==> src/rtl/if_stage.sv <==
// Instruction-fetch stage: owns the fetch PC, drives the synchronous
// instruction ROM and presents the fetched instruction on the IF/ID boundary.
// A stall that lands while a fetched word is in flight captures that word into
// a holding register (HOLD state), so the word presented to decode stays
// constant however long the stall lasts. A flush squashes the in-flight fetch
// and redirects the PC. A separate counter tracks instructions that decode
// accepts.
module if_stage #(
    parameter logic [31:0] RESET_PC = 32'h0000_0000,
    parameter logic [31:0] NOP_INST = 32'h0000_0013
) (
    input  logic        i_clk,
    input  logic        i_rst,
    input  logic [31:0] i_npc,
    input  logic        i_stall,
    input  logic        i_flush,
    output logic [31:0] o_pc,
    output logic        o_irom_en,
    output logic [31:0] o_irom_addr,
    input  logic [31:0] i_irom_data,
    output logic        o_id_valid,
    output logic [31:0] o_id_pc,
    output logic [31:0] o_id_pc4,
    output logic [31:0] o_id_inst,
    output logic        o_misalign_err,
    output logic [31:0] o_fetch_count
);

    typedef enum logic {
        RUN  = 1'b0,
        HOLD = 1'b1
    } state_t;

    state_t      r_state;
    logic [31:0] r_pc;
    logic [31:0] r_f_pc;
    logic        r_f_valid;
    logic [31:0] r_hold_inst;
    logic        r_misalign_err;
    logic [31:0] r_fetch_count;

    logic        w_adv;
    logic        w_load;
    logic        w_accept;
    logic [31:0] w_npc_aligned;

    // Flush outranks stall; the PC is reloaded on every advance or flush.
    assign w_adv         = ~i_stall & ~i_flush;
    assign w_load        = ~i_stall | i_flush;
    assign w_accept      = r_f_valid & w_adv;
    assign w_npc_aligned = {i_npc[31:2], 2'b00};

    // Fetch PC, IF/ID slot, stall capture, sticky misalignment flag and
    // accepted-instruction counter.
    always_ff @(posedge i_clk) begin
        // NOTE: every register here uses non-blocking assignment so each one
        // sees the pre-edge value of the others (e.g. r_f_pc takes the old
        // r_pc while r_pc itself is being reloaded on the same edge).
        if (i_rst) begin
            r_state        <= RUN;
            r_pc           <= RESET_PC;
            r_f_pc         <= 32'd0;
            r_f_valid      <= 1'b0;
            r_hold_inst    <= 32'd0;
            r_misalign_err <= 1'b0;
            r_fetch_count  <= 32'd0;
        end else begin
            if (w_accept) begin
                r_fetch_count <= r_fetch_count + 32'd1;
            end

            if (w_load && (i_npc[1:0] != 2'b00)) begin
                r_misalign_err <= 1'b1;
            end

            if (i_flush) begin
                // The read (if any) issued last cycle is dropped by clearing
                // the slot; no read is issued during the flush cycle itself.
                r_f_valid <= 1'b0;
                r_pc      <= w_npc_aligned;
                r_state   <= RUN;
            end else if (!i_stall) begin
                r_f_pc    <= r_pc;
                r_f_valid <= 1'b1;
                r_pc      <= w_npc_aligned;
                r_state   <= RUN;
            end else if (r_state == RUN && r_f_valid) begin
                // First stall cycle with a live fetch: the ROM word is only
                // guaranteed now, so freeze a copy for the rest of the stall.
                r_hold_inst <= i_irom_data;
                r_state     <= HOLD;
            end
        end
    end

    // Outputs: ROM is read only on an advancing, non-reset cycle.
    assign o_pc           = r_pc;
    assign o_irom_addr    = r_pc;
    assign o_irom_en      = ~i_rst & w_adv;
    assign o_id_valid     = r_f_valid;
    assign o_id_pc        = r_f_pc;
    assign o_id_pc4       = r_f_pc + 32'd4;
    assign o_misalign_err = r_misalign_err;
    assign o_fetch_count  = r_fetch_count;

    // Instruction mux: bubble, captured word during/after a stall, or live ROM data.
    always_comb begin
        o_id_inst = i_irom_data;
        if (!r_f_valid) begin
            o_id_inst = NOP_INST;
        end else if (r_state == HOLD) begin
            o_id_inst = r_hold_inst;
        end
    end

endmodule
==> config.mk <==
export PLATFORM = asap7
export DESIGN_NAME = if_stage
export DESIGN_NICKNAME = d
export VERILOG_FILES = /design/src/rtl/if_stage.sv
export SDC_FILE = /design/constraint.sdc
export NUM_CORES = 1
export LEC_CHECK = 0
export BUFFER_PORTS_ARGS = -buffer_cell BUFx4_ASAP7_75t_R
export CAP_MARGIN = 15
export CORE_MARGIN = 0.75
export CORE_UTILIZATION = 51
export CORNER = TC
export CTS_CLUSTER_SIZE = 10
export DETAILED_ROUTE_END_ITERATION = 16
export HOLD_SLACK_MARGIN = 5.0
export PLACE_DENSITY = 0.82
export RECOVER_POWER = 100
export SLEW_MARGIN = 30
export SYNTH_ARGS = -nofsm -noshare
export SYNTH_HDL_FRONTEND = slang
export SYNTH_SLANG_ARGS = --single-unit
==> constraint.sdc <==
# times in ps, capacitances in fF
create_clock -name i_clk -period 466 [get_ports i_clk]
set_input_delay 93.2 -clock i_clk [delete_from_list [all_inputs] [get_ports i_clk]]
set_output_delay 93.2 -clock i_clk [all_outputs]
set_load 10 [all_outputs]
==> asap7_excerpts/config.mk <==
# Some lines of asap7/config.mk
# A value set with ?= is a default, which the design's own settings replace.
export DONT_USE_CELLS          = *x1p*_ASAP7* *xp*_ASAP7*
export DONT_USE_CELLS          += SDF* ICG*
export MIN_ROUTING_LAYER       ?= M2
export MIN_CLK_ROUTING_LAYER   ?= M4
export MAX_ROUTING_LAYER       ?= M7
==> asap7_excerpts/tech.lef <==
# Some lines of asap7/lef/asap7_tech_1x_201209.lef
LAYER M1
  TYPE ROUTING ;
  DIRECTION VERTICAL ;
  PITCH 0.036 ;
  WIDTH 0.018 ;
END M1
LAYER M2
  TYPE ROUTING ;
  DIRECTION HORIZONTAL ;
  WIDTH 0.018 ;
  PITCH 0.045 0.036 ;
END M2
LAYER M3
  TYPE ROUTING ;
  DIRECTION VERTICAL ;
  PITCH 0.036 ;
  WIDTH 0.018 ;
END M3
LAYER M4
  TYPE ROUTING ;
  DIRECTION HORIZONTAL ;
  PITCH 0.048 ;
  WIDTH 0.024 ;
END M4
LAYER M5
  TYPE ROUTING ;
  DIRECTION VERTICAL ;
  PITCH 0.048 ;
  WIDTH 0.024 ;
END M5
LAYER M6
  TYPE ROUTING ;
  DIRECTION HORIZONTAL ;
  PITCH 0.064 ;
  WIDTH 0.032 ;
END M6
LAYER M7
  TYPE ROUTING ;
  DIRECTION VERTICAL ;
  PITCH 0.064 ;
  WIDTH 0.032 ;
  TYPE ROUTING ;
  DIRECTION VERTICAL ;
END M7
# Some lines of asap7/lef/asap7sc7p5t_28_R_1x_220121a.lef
SITE asap7sc7p5t
  CLASS CORE ;
  SIZE 0.054 BY 0.270 ;
END asap7sc7p5t
==> asap7_excerpts/setRC.tcl <==
# Some lines of asap7/setRC.tcl
# kohm/um and fF/um, for estimates until the routed wires are extracted.
set_layer_rc -layer M2 -resistance 4.62311E-02 -capacitance 1.84542E-01
set_layer_rc -layer M3 -resistance 3.63251E-02 -capacitance 1.53955E-01
set_layer_rc -layer M4 -resistance 2.03083E-02 -capacitance 1.89434E-01
set_layer_rc -layer M5 -resistance 1.93005E-02 -capacitance 1.71593E-01
set_layer_rc -layer M6 -resistance 1.18619E-02 -capacitance 1.76146E-01
set_layer_rc -layer M7 -resistance 1.25311E-02 -capacitance 1.47030E-01
set_wire_rc -signal -resistance 3.23151E-02 -capacitance 1.73323E-01
set_wire_rc -clock -resistance 5.13971E-02 -capacitance 1.44549E-01
==> asap7_excerpts/cells.lib <==
/* Excerpt of the cell library that the flow read, with its values unchanged. Cells: for some kinds
   of gate, the type with the most instances after synthesis of the first run. It also covers part
   of the worst setup path after synthesis of the first run. Some of that path's arcs have their
   delay table, in full. The other tables are samples, cut to their first index points. Units and
   nominal conditions, the same in each file, are given once. Other cells, attributes and tables are
   omitted. */
/* asap7/lib/NLDM/asap7sc7p5t_INVBUF_RVT_TT_nldm_220122.lib.gz */
library (asap7sc7p5t_INVBUF_RVT_TT_nldm_211120) {
  delay_model : table_lookup;
  capacitive_load_unit (1,ff);
  leakage_power_unit : "1pW";
  time_unit : "1ps";
  voltage_unit : "1V";
  nom_temperature : 25;
  nom_voltage : 0.7;
  operating_conditions (PVT_0P7V_25C) {
    process : 1;
    temperature : 25;
    voltage : 0.7;
  }
  lu_table_template (delay_template_7x7_x1) {
    variable_1 : input_net_transition;
    variable_2 : total_output_net_capacitance;
  }
  cell (BUFx2_ASAP7_75t_R) {
    area : 0.0729;
    pin (Y) {
      direction : output;
      function : "A";
      timing () {
        related_pin : "A";
        timing_sense : positive_unate;
        timing_type : combinational;
        cell_fall (delay_template_7x7_x1) {
          index_1 ("5, 10, 20, 40, 80, 160, 320");
          index_2 ("1.44, 2.88, 5.76, 11.52, 23.04, 46.08, 92.16");
          values ( \
            "18.469, 21.5177, 26.7805, 36.4587, 55.2937, 92.8053, 167.651", \
            "20.1543, 23.2247, 28.4881, 38.1668, 57.0363, 94.5265, 169.396", \
            "23.8343, 26.8191, 32.0155, 41.7962, 60.6564, 98.2173, 173.081", \
            "30.2713, 33.4216, 38.7057, 48.4234, 67.1997, 104.667, 179.54", \
            "39.1506, 42.5447, 48.1008, 57.9234, 76.8625, 114.324, 189.127", \
            "51.4428, 55.2048, 61.1634, 71.2342, 90.1515, 127.804, 202.553", \
            "67.8243, 72.1925, 78.8022, 89.4095, 108.375, 145.638, 220.33" \
          );
        }
      }
    }
    pin (A) {
      direction : input;
      capacitance : 0.534279;
    }
  }
}
/* asap7/lib/NLDM/asap7sc7p5t_OA_RVT_TT_nldm_211120.lib.gz */
library (asap7sc7p5t_OA_RVT_TT_nldm_211120) {
  cell (OA211x2_ASAP7_75t_R) {
    area : 0.11664;
    leakage_power () {
      value : 158.446;
    }
    pin (Y) {
      direction : output;
      function : "(A1 * B * C) + (A2 * B * C)";
    }
    pin (A1) {
      direction : input;
      capacitance : 0.488092;
    }
    pin (A2) {
      direction : input;
      capacitance : 0.516908;
    }
    pin (B) {
      direction : input;
      capacitance : 0.393812;
    }
    pin (C) {
      direction : input;
      capacitance : 0.404454;
    }
  }
}
/* asap7/lib/NLDM/asap7sc7p5t_SEQ_RVT_TT_nldm_220123.lib */
library (asap7sc7p5t_SEQ_RVT_TT_nldm_220123) {
  power_lut_template (passive_power_template_7x1) {
    variable_1 : input_transition_time;
  }
  cell (DFFHQNx1_ASAP7_75t_R) {
    area : 0.2916;
    leakage_power () {
      value : 229.737;
    }
    pin (QN) {
      direction : output;
      function : "IQN";
    }
    pin (CLK) {
      direction : input;
      capacitance : 0.474736;
      internal_power () {
        when : "(!D * !QN)";
        fall_power (passive_power_template_7x1) {
          index_1 ("5, 10");
          values ( \
            "0.573837, 0.570405" \
          );
        }
      }
    }
    pin (D) {
      direction : input;
      capacitance : 0.558822;
    }
    ff (IQN,IQNN) {
      clocked_on : "CLK";
      next_state : "!D";
    }
  }
}
/* asap7/lib/NLDM/asap7sc7p5t_SIMPLE_RVT_TT_nldm_211120.lib.gz */
library (asap7sc7p5t_SIMPLE_RVT_TT_nldm_211120) {
  lu_table_template (delay_template_7x7_x1) {
    variable_1 : input_net_transition;
    variable_2 : total_output_net_capacitance;
  }
  cell (NAND2x1_ASAP7_75t_R) {
    area : 0.08748;
    leakage_power () {
      value : 91.2355;
    }
    pin (Y) {
      direction : output;
      function : "(!A) + (!B)";
    }
    pin (A) {
      direction : input;
      capacitance : 0.990183;
    }
    pin (B) {
      direction : input;
      capacitance : 0.990331;
    }
  }
  cell (OR4x1_ASAP7_75t_R) {
    area : 0.10206;
    pin (Y) {
      direction : output;
      function : "(A) + (B) + (C) + (D)";
      timing () {
        related_pin : "B";
        timing_sense : positive_unate;
        timing_type : combinational;
        cell_fall (delay_template_7x7_x1) {
          index_1 ("5, 10, 20, 40, 80, 160, 320");
          index_2 ("0.72, 1.44, 2.88, 5.76, 11.52, 23.04, 46.08");
          values ( \
            "34.338, 38.4063, 45.0185, 56.0514, 75.7499, 113.464, 188.187", \
            "35.3552, 39.434, 46.0291, 57.0658, 76.7878, 114.492, 189.221", \
            "37.5363, 41.6042, 48.1986, 59.2439, 78.9521, 116.69, 191.4", \
            "42.1769, 46.2311, 52.866, 63.899, 83.5631, 121.275, 196.013", \
            "49.3899, 53.6617, 60.4896, 71.8317, 91.7006, 129.451, 204.191", \
            "60.6361, 65.0833, 72.185, 83.6649, 103.801, 142.077, 216.887", \
            "78.3083, 83.2131, 90.7215, 102.581, 122.955, 161.18, 236.412" \
          );
        }
      }
    }
    pin (A) {
      direction : input;
      capacitance : 0.596175;
    }
    pin (B) {
      direction : input;
      capacitance : 0.551855;
    }
    pin (C) {
      direction : input;
      capacitance : 0.547777;
    }
    pin (D) {
      direction : input;
      capacitance : 0.567232;
    }
  }
}
# After elaboration in Yosys (flattened, before gate mapping)
# Cells that the tools add are included.
# op_classes
addsub,2
eq_ne,1
n_mux,4
n_bitwise,8
n_reduce_logical,7
# op_table
operator,n
two-way mux 32 bit,4
"adder 32 x 1 -> 32 bit, second input constant",1
"adder 32 x 3 -> 32 bit, second input constant",1
NOT 1 bit,4
AND 1 bit,3
AND reduction 3 bit,1
OR reduction 3 bit,1
logical AND 1 bit,2
"!= test 2 x 1 -> 1 bit, second input constant",1
AND reduction 2 bit,1
nonzero test 2 bit,1
OR reduction 2 bit,1
OR 1 bit,1
# totals
reg_bits,127
inputBits,68

# Longest topological paths before layout
# Gate-level depths: netlist of the first run.
# logic_depth
word_depth,3
mapped_depth,7

# Least setup slack after synthesis of the first run
# Ideal clock, no wire load.
# synth_timing
kind,register to output
start,register r_f_pc[2] (netlist: o_id_pc[2])
end,output port o_id_pc4[31]
arrival_ps,364.2
t_required_ps,372.8
path_slack_ps,8.6
stages_incl_launch_ff,7
n_path_buf,1
path_cell_list,DFFHQNx1 -> OR4x1 -> OR3x1 -> BUFx2 -> OR3x1 -> OR4x1 -> XNOR2x2
# synth_via
elab_chain_len,1
# synth_lines
element,line,source
"start, declared",36,logic [31:0] r_f_pc;
"start signal, assigned",83,r_f_pc <= r_pc;
adder 32 x 3 -> 32 bit,102,assign o_id_pc4 = r_f_pc + 32'd4;
"end, declared",23,"output logic [31:0] o_id_pc4,"
# No other way between the ends.

# Worst setup path in the final report of the first run
# layout_timing
start,register r_f_pc[8] (netlist: o_id_pc[8])
end,output port o_id_pc4[31]
# The elaborated chain is that of the path after synthesis.

# The excerpt's cells in the synthesized netlist of the first run
# synth_cell_usage
lib_cell,n,area_um2
DFFHQNx1,127,37.033
OA211x2,122,14.230
NAND2x1,107,9.360
BUFx2,87,6.342
OR4x1,12,1.225
other types (20),287,23.809
total,742,92.000

# Slew, load and delay along the worst setup path after synthesis of the first run
# Ideal clock, no wire load.
# synth_path_start
kind,register to output
launch_clk_at_ps,0.0
# synth_path_arcs
lib_cell,pins,edges,input_transition_ps,load_fF,arc_delay_ps
DFFHQNx1,CLK -> QN,rise -> fall,0.0,12.72,94.2
OR4x1,A -> Y,fall -> fall,96.6,3.44,65.4
OR3x1,A -> Y,fall -> fall,33.9,0.53,32.5
BUFx2,A -> Y,fall -> fall,11.2,5.96,29.3
OR3x1,A -> Y,fall -> fall,24.3,4.71,46.9
OR4x1,B -> Y,fall -> fall,37.9,1.40,45.5
XNOR2x2,B -> Y,fall -> rise,19.1,10.00,50.3
# synth_capture
arrival_ps,364.2
t_required_ps,372.8
path_slack_ps,8.6

==> qor.txt, run 1 <==
Status = complete, but fails checks
Violations in the final reports = max-slew violations
Layout net count = 1032
Beginning of the critical path = o_id_pc[8]
Worst-case clock buffer depth = 2
Routed wire length on M3 = 945 µm
Number of cell rows = 49
Hold Violations, Final = 0
Slack of the worst reg-to-reg path = 104 ps
Leading post-synthesis cells by cell area = DFFHQNx1_ASAP7_75t_R (40%), OA211x2_ASAP7_75t_R (15%), NAND2x1_ASAP7_75t_R (10%), BUFx2_ASAP7_75t_R (6.9%), INVx1_ASAP7_75t_R (4.7%)
Path depth of the worst reg2reg path = 5
CTS tree = built
Total I/O pin count = 263
Type of the worst setup path = reg2out
Critical path endpoint = o_id_pc4[31]
Pleak = 122.4 nW
Number of global-route vias before repair = 6797
Number of distinct standard cells referenced by the synthesized netlist = 25
Growth of design area from synthesis to finish = 29.68%
Starting density of the core = 0.5193
Post-Layout Cell Count = 1074
Mean instance size in the synthesized netlist = 0.1240 µm²
Combinational group share of total power = 0.226
Number of design rule violations left after detail routing = 0
CTS Hold Bufs = 0
Number of slew-limit violations in the final report = 122
Count of input and output buffers = 254
Internal power of the cells = 0.6447 mW
Share of final-layout standard cells stronger than drive strength 1 = 0.5184
Cell type contributing the most total cell area after synthesis = DFFHQNx1_ASAP7_75t_R
Y dimension of the die = 14.93 µm
Top-count cell post-synth = DFFHQNx1_ASAP7_75t_R
Iteration-0 DRC count of the detailed router = 133
CTS HTree Levels = 4
Maximum number of pins on one net before global-route repair = 122
Std-Cell Core Area = 177.2 µm²
Part of the total power dissipated in the clock network = 0.397
Power dissipated by switching net loads = 0.2796 mW
Amount of wire on M4 after detailed routing = 248 µm
Worst Tran Pin Value = 409.3 ps
Clock input transition at the sequential cells of the worst setup and hold paths = 15 ps
Setup_tns = 0 ps
Vias per cell = 6.922
MaxCap Viol Count = 0
Detailed Routing Iterations Pass 1 = 4
Number of filler cells placed in the layout = 1024
Cell Area, Synth = 92.00 µm²
Clock tree skew after final layout = 4.791 ps
CP max FO = 5
Aggregate routed wire length = 2092 µm
Insertion delay of the later-clocked pin in the worst-skew pair = 82 ps
Commonest cells in the netlist = DFFHQNx1_ASAP7_75t_R (127), OA211x2_ASAP7_75t_R (122), NAND2x1_ASAP7_75t_R (107), INVx1_ASAP7_75t_R (99), BUFx2_ASAP7_75t_R (87)
Share of the synthesized area in the top cell type = 0.4025
Cell count after synthesis = 742
Post-layout min period = 457.8 ps
Seq/Total Area, Yosys = 0.4025
Sequential share of power = 0.377
Number of buffers added by the clock tree synthesis step = 17
Die outline area = 222.9 µm²
Clk root buf = BUFx4_ASAP7_75t_R
Capturing element type of the critical path = primary output
Final critical-path share of the clock period = 0.9824
Sum of routed wire segments on M2 = 784 µm
First-pass GRT wire length = 3304 µm
Commonest register cell after synthesis = DFFHQNx1_ASAP7_75t_R
Ys async rst share = 0
WHS = 34.86 ps
Wire length per cell after detailed routing = 1.948 µm
Setup violations, final = 0
Max frequency = 2.184 GHz
Clk sink count = 127
Capture instance of the worst register-to-register path = o_fetch_count[27]
Overall Global Routing Usage = 0.1129
Worst max-slew margin expressed relative to the limit = -0.2792
Detailed placer's ending HPWL = 1477 µm
Via count = 7434
Critical path required time = 373 ps
Power per cell area = 7749 nW/µm²
Syn. warnings = 1
Overall power after layout = 0.9245 mW
Worst flop-to-flop path startpoint = o_id_valid
Arrival time reported for the critical path endpoint = 365 ps
Final Util = 0.6734
Total global routing overflow = 0
Routed Antenna Nets = 0
Share of total power consumed by net switching = 0.3025
Min-Delay Path Class = in2reg
Flip-flop and latch count after synthesis = 127
RSZ-0062 raised after global routing = yes
Final RePlAce weighted congestion = 0.5770
Die boundary width = 14.93 µm
Diodes inserted = 0
Startpoint type of the worst setup path = register
Worst-case vdd ir drop = 3128 µV
Placed insts = 1022
-- worst max-delay path, cell delays in order (launching register included) --
cell and delay (ps):
DFFHQNx1_ASAP7_75t_R 54, OR4x1_ASAP7_75t_R 43, OR3x2_ASAP7_75t_R 41, OR3x2_ASAP7_75t_R 42, OR4x1_ASAP7_75t_R 45, XNOR2x2_ASAP7_75t_R 33, BUFx6f_ASAP7_75t_R 22
-- routing by layer --
layer  global-route usage  share of wire
M5                0.04596          0.054
M2                 0.2521           0.37
M4                0.04757           0.12
M3                 0.2099           0.45
M6                      0              0
M7                      0              0
-- layout make-up --
type | count | area, µm² | share of cell area
repair buffers | 285 | 25.00 | 0.2096
multi-input cells | 426 | 44.08 | 0.3694
flip-flops and latches | 127 | 37.03 | 0.3104
well taps | 98 | 2.858 | 0.02395
clock inverters | 5 | 0.4374 | 0.003666
clock buffers | 26 | 5.190 | 0.04350
inverters | 99 | 4.359 | 0.03654
tie cells | 8 | 0.3499 | 0.002933
-- how the worst min path moves through the flow --
stage                         startpoint                end  slack [ps]  cells past startpoint
final                              i_rst  o_fetch_count[20]          35                      2
after global routing               i_rst  o_fetch_count[20]          30                      2
after CTS                          i_rst     o_misalign_err          33                      2
after detailed placement  o_misalign_err     o_misalign_err          54                      1
after global placement    o_misalign_err     o_misalign_err          54                      1
after floorplan           o_misalign_err     o_misalign_err          52                      1
-- state kept, by name (all words and copies together) (netlist names) --
signal          flops
r_hold_inst        32
o_id_valid          1
o_misalign_err      1
o_fetch_count      32
o_irom_addr        30
o_id_pc            30
r_state             1
-- what timing repair did --
item | 4_1_cts | 5_1_grt
pin swaps | 3 | 6
endpoints found under the setup margin | 10 | 36
gates resized for setup | 3 | 5
setup buffers | 16 | 5
gates cloned | 0 | 0
-- logic make-up after synthesis --
logic type / count (synthesis) / share of synthesized area
flops: 127 / 0.4025
compound gates: 192 / 0.2328
simple gates: 210 / 0.2040
xor+xnor: 24 / 0.04200
other cells: 1 / 0.0004754
buf+inv: 188 / 0.1182
-- power by group through the flow --
stage | clock [mW] | combinational, mW | sequential [mW]
after floorplan | 0 | 0.158 | 0.359
after CTS | 0.369 | 0.219 | 0.349
after global routing | 0.380 | 0.215 | 0.349
after global placement | 0 | 0.214 | 0.359
after detailed placement | 0 | 0.214 | 0.359
final | 0.367 | 0.209 | 0.349
-- cells in the final DEF (no fill, tap or decap), types with 2 or more instances in the layout --
cell type / count
AND2x2_ASAP7_75t_R: 15
AND3x1_ASAP7_75t_R: 16
AO21x1_ASAP7_75t_R: 38
AOI211x1_ASAP7_75t_R: 2
AOI21x1_ASAP7_75t_R: 9
BUFx10_ASAP7_75t_R: 19
BUFx2_ASAP7_75t_R: 137
BUFx24_ASAP7_75t_R: 2
BUFx3_ASAP7_75t_R: 24
BUFx4_ASAP7_75t_R: 122
BUFx4f_ASAP7_75t_R: 4
BUFx6f_ASAP7_75t_R: 3
DFFHQNx1_ASAP7_75t_R: 127
INVx1_ASAP7_75t_R: 97
INVx2_ASAP7_75t_R: 2
INVx3_ASAP7_75t_R: 3
NAND2x1_ASAP7_75t_R: 107
NOR2x1_ASAP7_75t_R: 3
OA211x2_ASAP7_75t_R: 122
OA21x2_ASAP7_75t_R: 5
OAI21x1_ASAP7_75t_R: 15
OR2x2_ASAP7_75t_R: 21
OR3x1_ASAP7_75t_R: 28
OR3x2_ASAP7_75t_R: 2
OR4x1_ASAP7_75t_R: 12
OR5x1_ASAP7_75t_R: 5
TIELOx1_ASAP7_75t_R: 8
XNOR2x2_ASAP7_75t_R: 22
-- per-stage QoR --
step / instance area, µm² / setup WS [ps]
detailed placement: 115.6 / 37.25
global placement: 115.6 / 38.61
global route: 119.3 / -5.184
floorplan: 92.31 / 8.628
CTS: 122.7 / 0.5248
finish: 119.3 / 8.206
Note: power is estimated with default switching activity, not from simulation.
==> inputs of run 2 (changes only) <==
CELL_PAD_IN_SITES_DETAIL_PLACEMENT = 2   (was not set)
CELL_PAD_IN_SITES_GLOBAL_PLACEMENT = 2   (was not set)
CORE_UTILIZATION = 33   (was 51)
PLACE_DENSITY = not set   (was 0.82)
PLACE_DENSITY_LB_ADDON = 0.1   (was not set)
clock period = 560 ps   (was 466 ps; I/O delays follow)
==> run 2 against run 1 <==
Net effect:
- the flow still finishes with violations (max-slew violations)
- largest power group unchanged
- total power decreased by 16%
- clock skew increased by 0.99 ps
- register-to-register slack got worse by 32 ps
==> qor.txt, run 2 (synthesis results as in run 1) <==
Wire length per cell after detailed routing = 2.279 µm
Worst Tran Pin Value = 405.4 ps
Share of final-layout standard cells stronger than drive strength 1 = 0.5042
Worst max-slew margin expressed relative to the limit = -0.2669
Clk root buf = BUFx4_ASAP7_75t_R
Y dimension of the die = 18.20 µm
Overall power after layout = 0.7727 mW
Number of cell rows = 61
Most common library cell in the layout ignoring fill and taps = BUFx2_ASAP7_75t_R
Number of gates resized after cts = 0
Post-CTS Setup Repair Bufs = 0
Amount of wire on M4 after detailed routing = 202 µm
Maximum number of pins on one net before global-route repair = 122
Layout net count = 1007
Detailed placer's ending HPWL = 1823 µm
Pleak = 113.6 nW
Beginning of the critical path = o_id_pc[2]
Via count = 7269
Capture instance of the worst register-to-register path = r_hold_inst[31]
Type of the worst setup path = reg2out
Total I/O pin count = 263
Max frequency = 1.860 GHz
Clk sink count = 127
CTS HTree Levels = 4
RSZ-0062 raised after global routing = no
Detailed Routing Iterations Pass 1 = 3
Routed Antenna Nets = 0
Clock tree skew after final layout = 5.782 ps
Number of buffers added by the clock tree synthesis step = 17
Most frequent cells in the layout = BUFx2_ASAP7_75t_R (188), DFFHQNx1_ASAP7_75t_R (127), OA211x2_ASAP7_75t_R (122), NAND2x1_ASAP7_75t_R (107), INVx1_ASAP7_75t_R (99)
Arrival time reported for the critical path endpoint = 426 ps
Number of design rule violations left after detail routing = 0
Starting density of the core = 0.3348
Die outline area = 331.1 µm²
Clock input transition at the sequential cells of the worst setup and hold paths = 15 ps
Insertion delay of the later-clocked pin in the worst-skew pair = 85 ps
Final RePlAce weighted congestion = 0.5212
Violations in the final reports = max-slew violations
CTS tree = built
Diodes inserted = 0
Aggregate routed wire length = 2448 µm
Status = complete, but fails checks
Critical path required time = 448 ps
Std-Cell Core Area = 274.8 µm²
Slack of the worst reg-to-reg path = 72 ps
Worst flop-to-flop path startpoint = r_state
Number of global-route vias before repair = 7520
Routed wire length on M3 = 1171 µm
Setup_tns = 0 ps
Capturing element type of the critical path = primary output
Number of filler cells placed in the layout = 1764
Startpoint type of the worst setup path = register
Worst-case vdd ir drop = 2256 µV
Worst-case clock buffer depth = 2
First-pass GRT wire length = 3808 µm
Post-layout min period = 537.7 ps
Die boundary width = 18.20 µm
CP max FO = 9
Critical path endpoint = o_id_pc4[31]
Overall Global Routing Usage = 0.08982
Count of input and output buffers = 254
Hold Violations, Final = 0
Power per cell area = 6625 nW/µm²
Post-Layout Cell Count = 1074
Iteration-0 DRC count of the detailed router = 160
MaxCap Viol Count = 0
Number of slew-limit violations in the final report = 122
CTS Hold Bufs = 0
Placed insts = 1042
Final critical-path share of the clock period = 0.9602
Min-Delay Path Class = in2reg
Sum of routed wire segments on M2 = 934 µm
Setup violations, final = 0
Growth of design area from synthesis to finish = 26.78%
Vias per cell = 6.768
Path depth of the worst reg2reg path = 5
Total global routing overflow = 0
[run 2: changes by cell type in the layout (fill, tap and decap cells not counted), moves of 2 or more]
cell,delta
BUFx2_ASAP7_75t_R,+51
BUFx3_ASAP7_75t_R,-22
INVx2_ASAP7_75t_R,-2
BUFx4f_ASAP7_75t_R,-3
BUFx4_ASAP7_75t_R,-52
BUFx6f_ASAP7_75t_R,-2
INVx1_ASAP7_75t_R,+2
INVx5_ASAP7_75t_R,+3
[run 2: power by group]
part	total [mW]	leakage (nW)	switching, mW	internal (mW)
sequential	0.291	28.3	0.00902	0.282
combinational	0.167	76.8	0.113	0.0534
clock	0.315	8.50	0.126	0.189
[run 2: final cells by class]
type                            count  area, µm²  area share
Clock buffer                       22      4.768     0.04088
Clock inverter                     10      1.458     0.01250
Inverter                           99      4.330     0.03713
Multi-Input combinational cell    426      44.08      0.3779
Sequential cell                   127      37.03      0.3175
Tap cell                          122      3.558     0.03050
Tie cell                            8     0.3499    0.003000
Timing Repair Buffer              260      21.07      0.1806
[run 2: worst min-delay path by stage]
stage | endpoint | from | cells after the start | slack (ps)
after floorplan | o_misalign_err | o_misalign_err | 1 | 52
after global placement | o_misalign_err | o_misalign_err | 1 | 54
after detailed placement | o_misalign_err | o_misalign_err | 1 | 54
after CTS | o_misalign_err | i_rst | 2 | 51
after global routing | o_fetch_count[20] | i_rst | 2 | 51
final | o_misalign_err | i_rst | 2 | 52
[run 2: worst max-delay path, cell delays in order, from the launching register on]
cell and delay, ps:
DFFHQNx1_ASAP7_75t_R 66, OR4x1_ASAP7_75t_R 55, OR3x2_ASAP7_75t_R 55, OR3x2_ASAP7_75t_R 52, OR4x1_ASAP7_75t_R 45, XNOR2x2_ASAP7_75t_R 31
BUFx4_ASAP7_75t_R 34
[run 2: through the flow]
step	utilization	instance area, µm²	setup slack (ps)	hold WS, ps
2_1_floorplan	-	92.31	83.83	51.91
3_3_place_gp	0.4218	115.9	97.29	53.60
3_5_place_dp	0.4218	115.9	93.64	54.01
4_1_cts	0.4444	122.1	2.062	50.84
5_1_grt	0.4244	116.6	2.338	50.64
6_report	0.4244	116.6	22.26	52.38
[run 2: layer usage]
metal | GRT usage | vias to the layer above
M1 | - | 2836
M5 | 0.03701 | 2
M2 | 0.1835 | 3860
M6 | 0 | 0
M4 | 0.03419 | 164
M7 | 0 | -
M3 | 0.1846 | 407
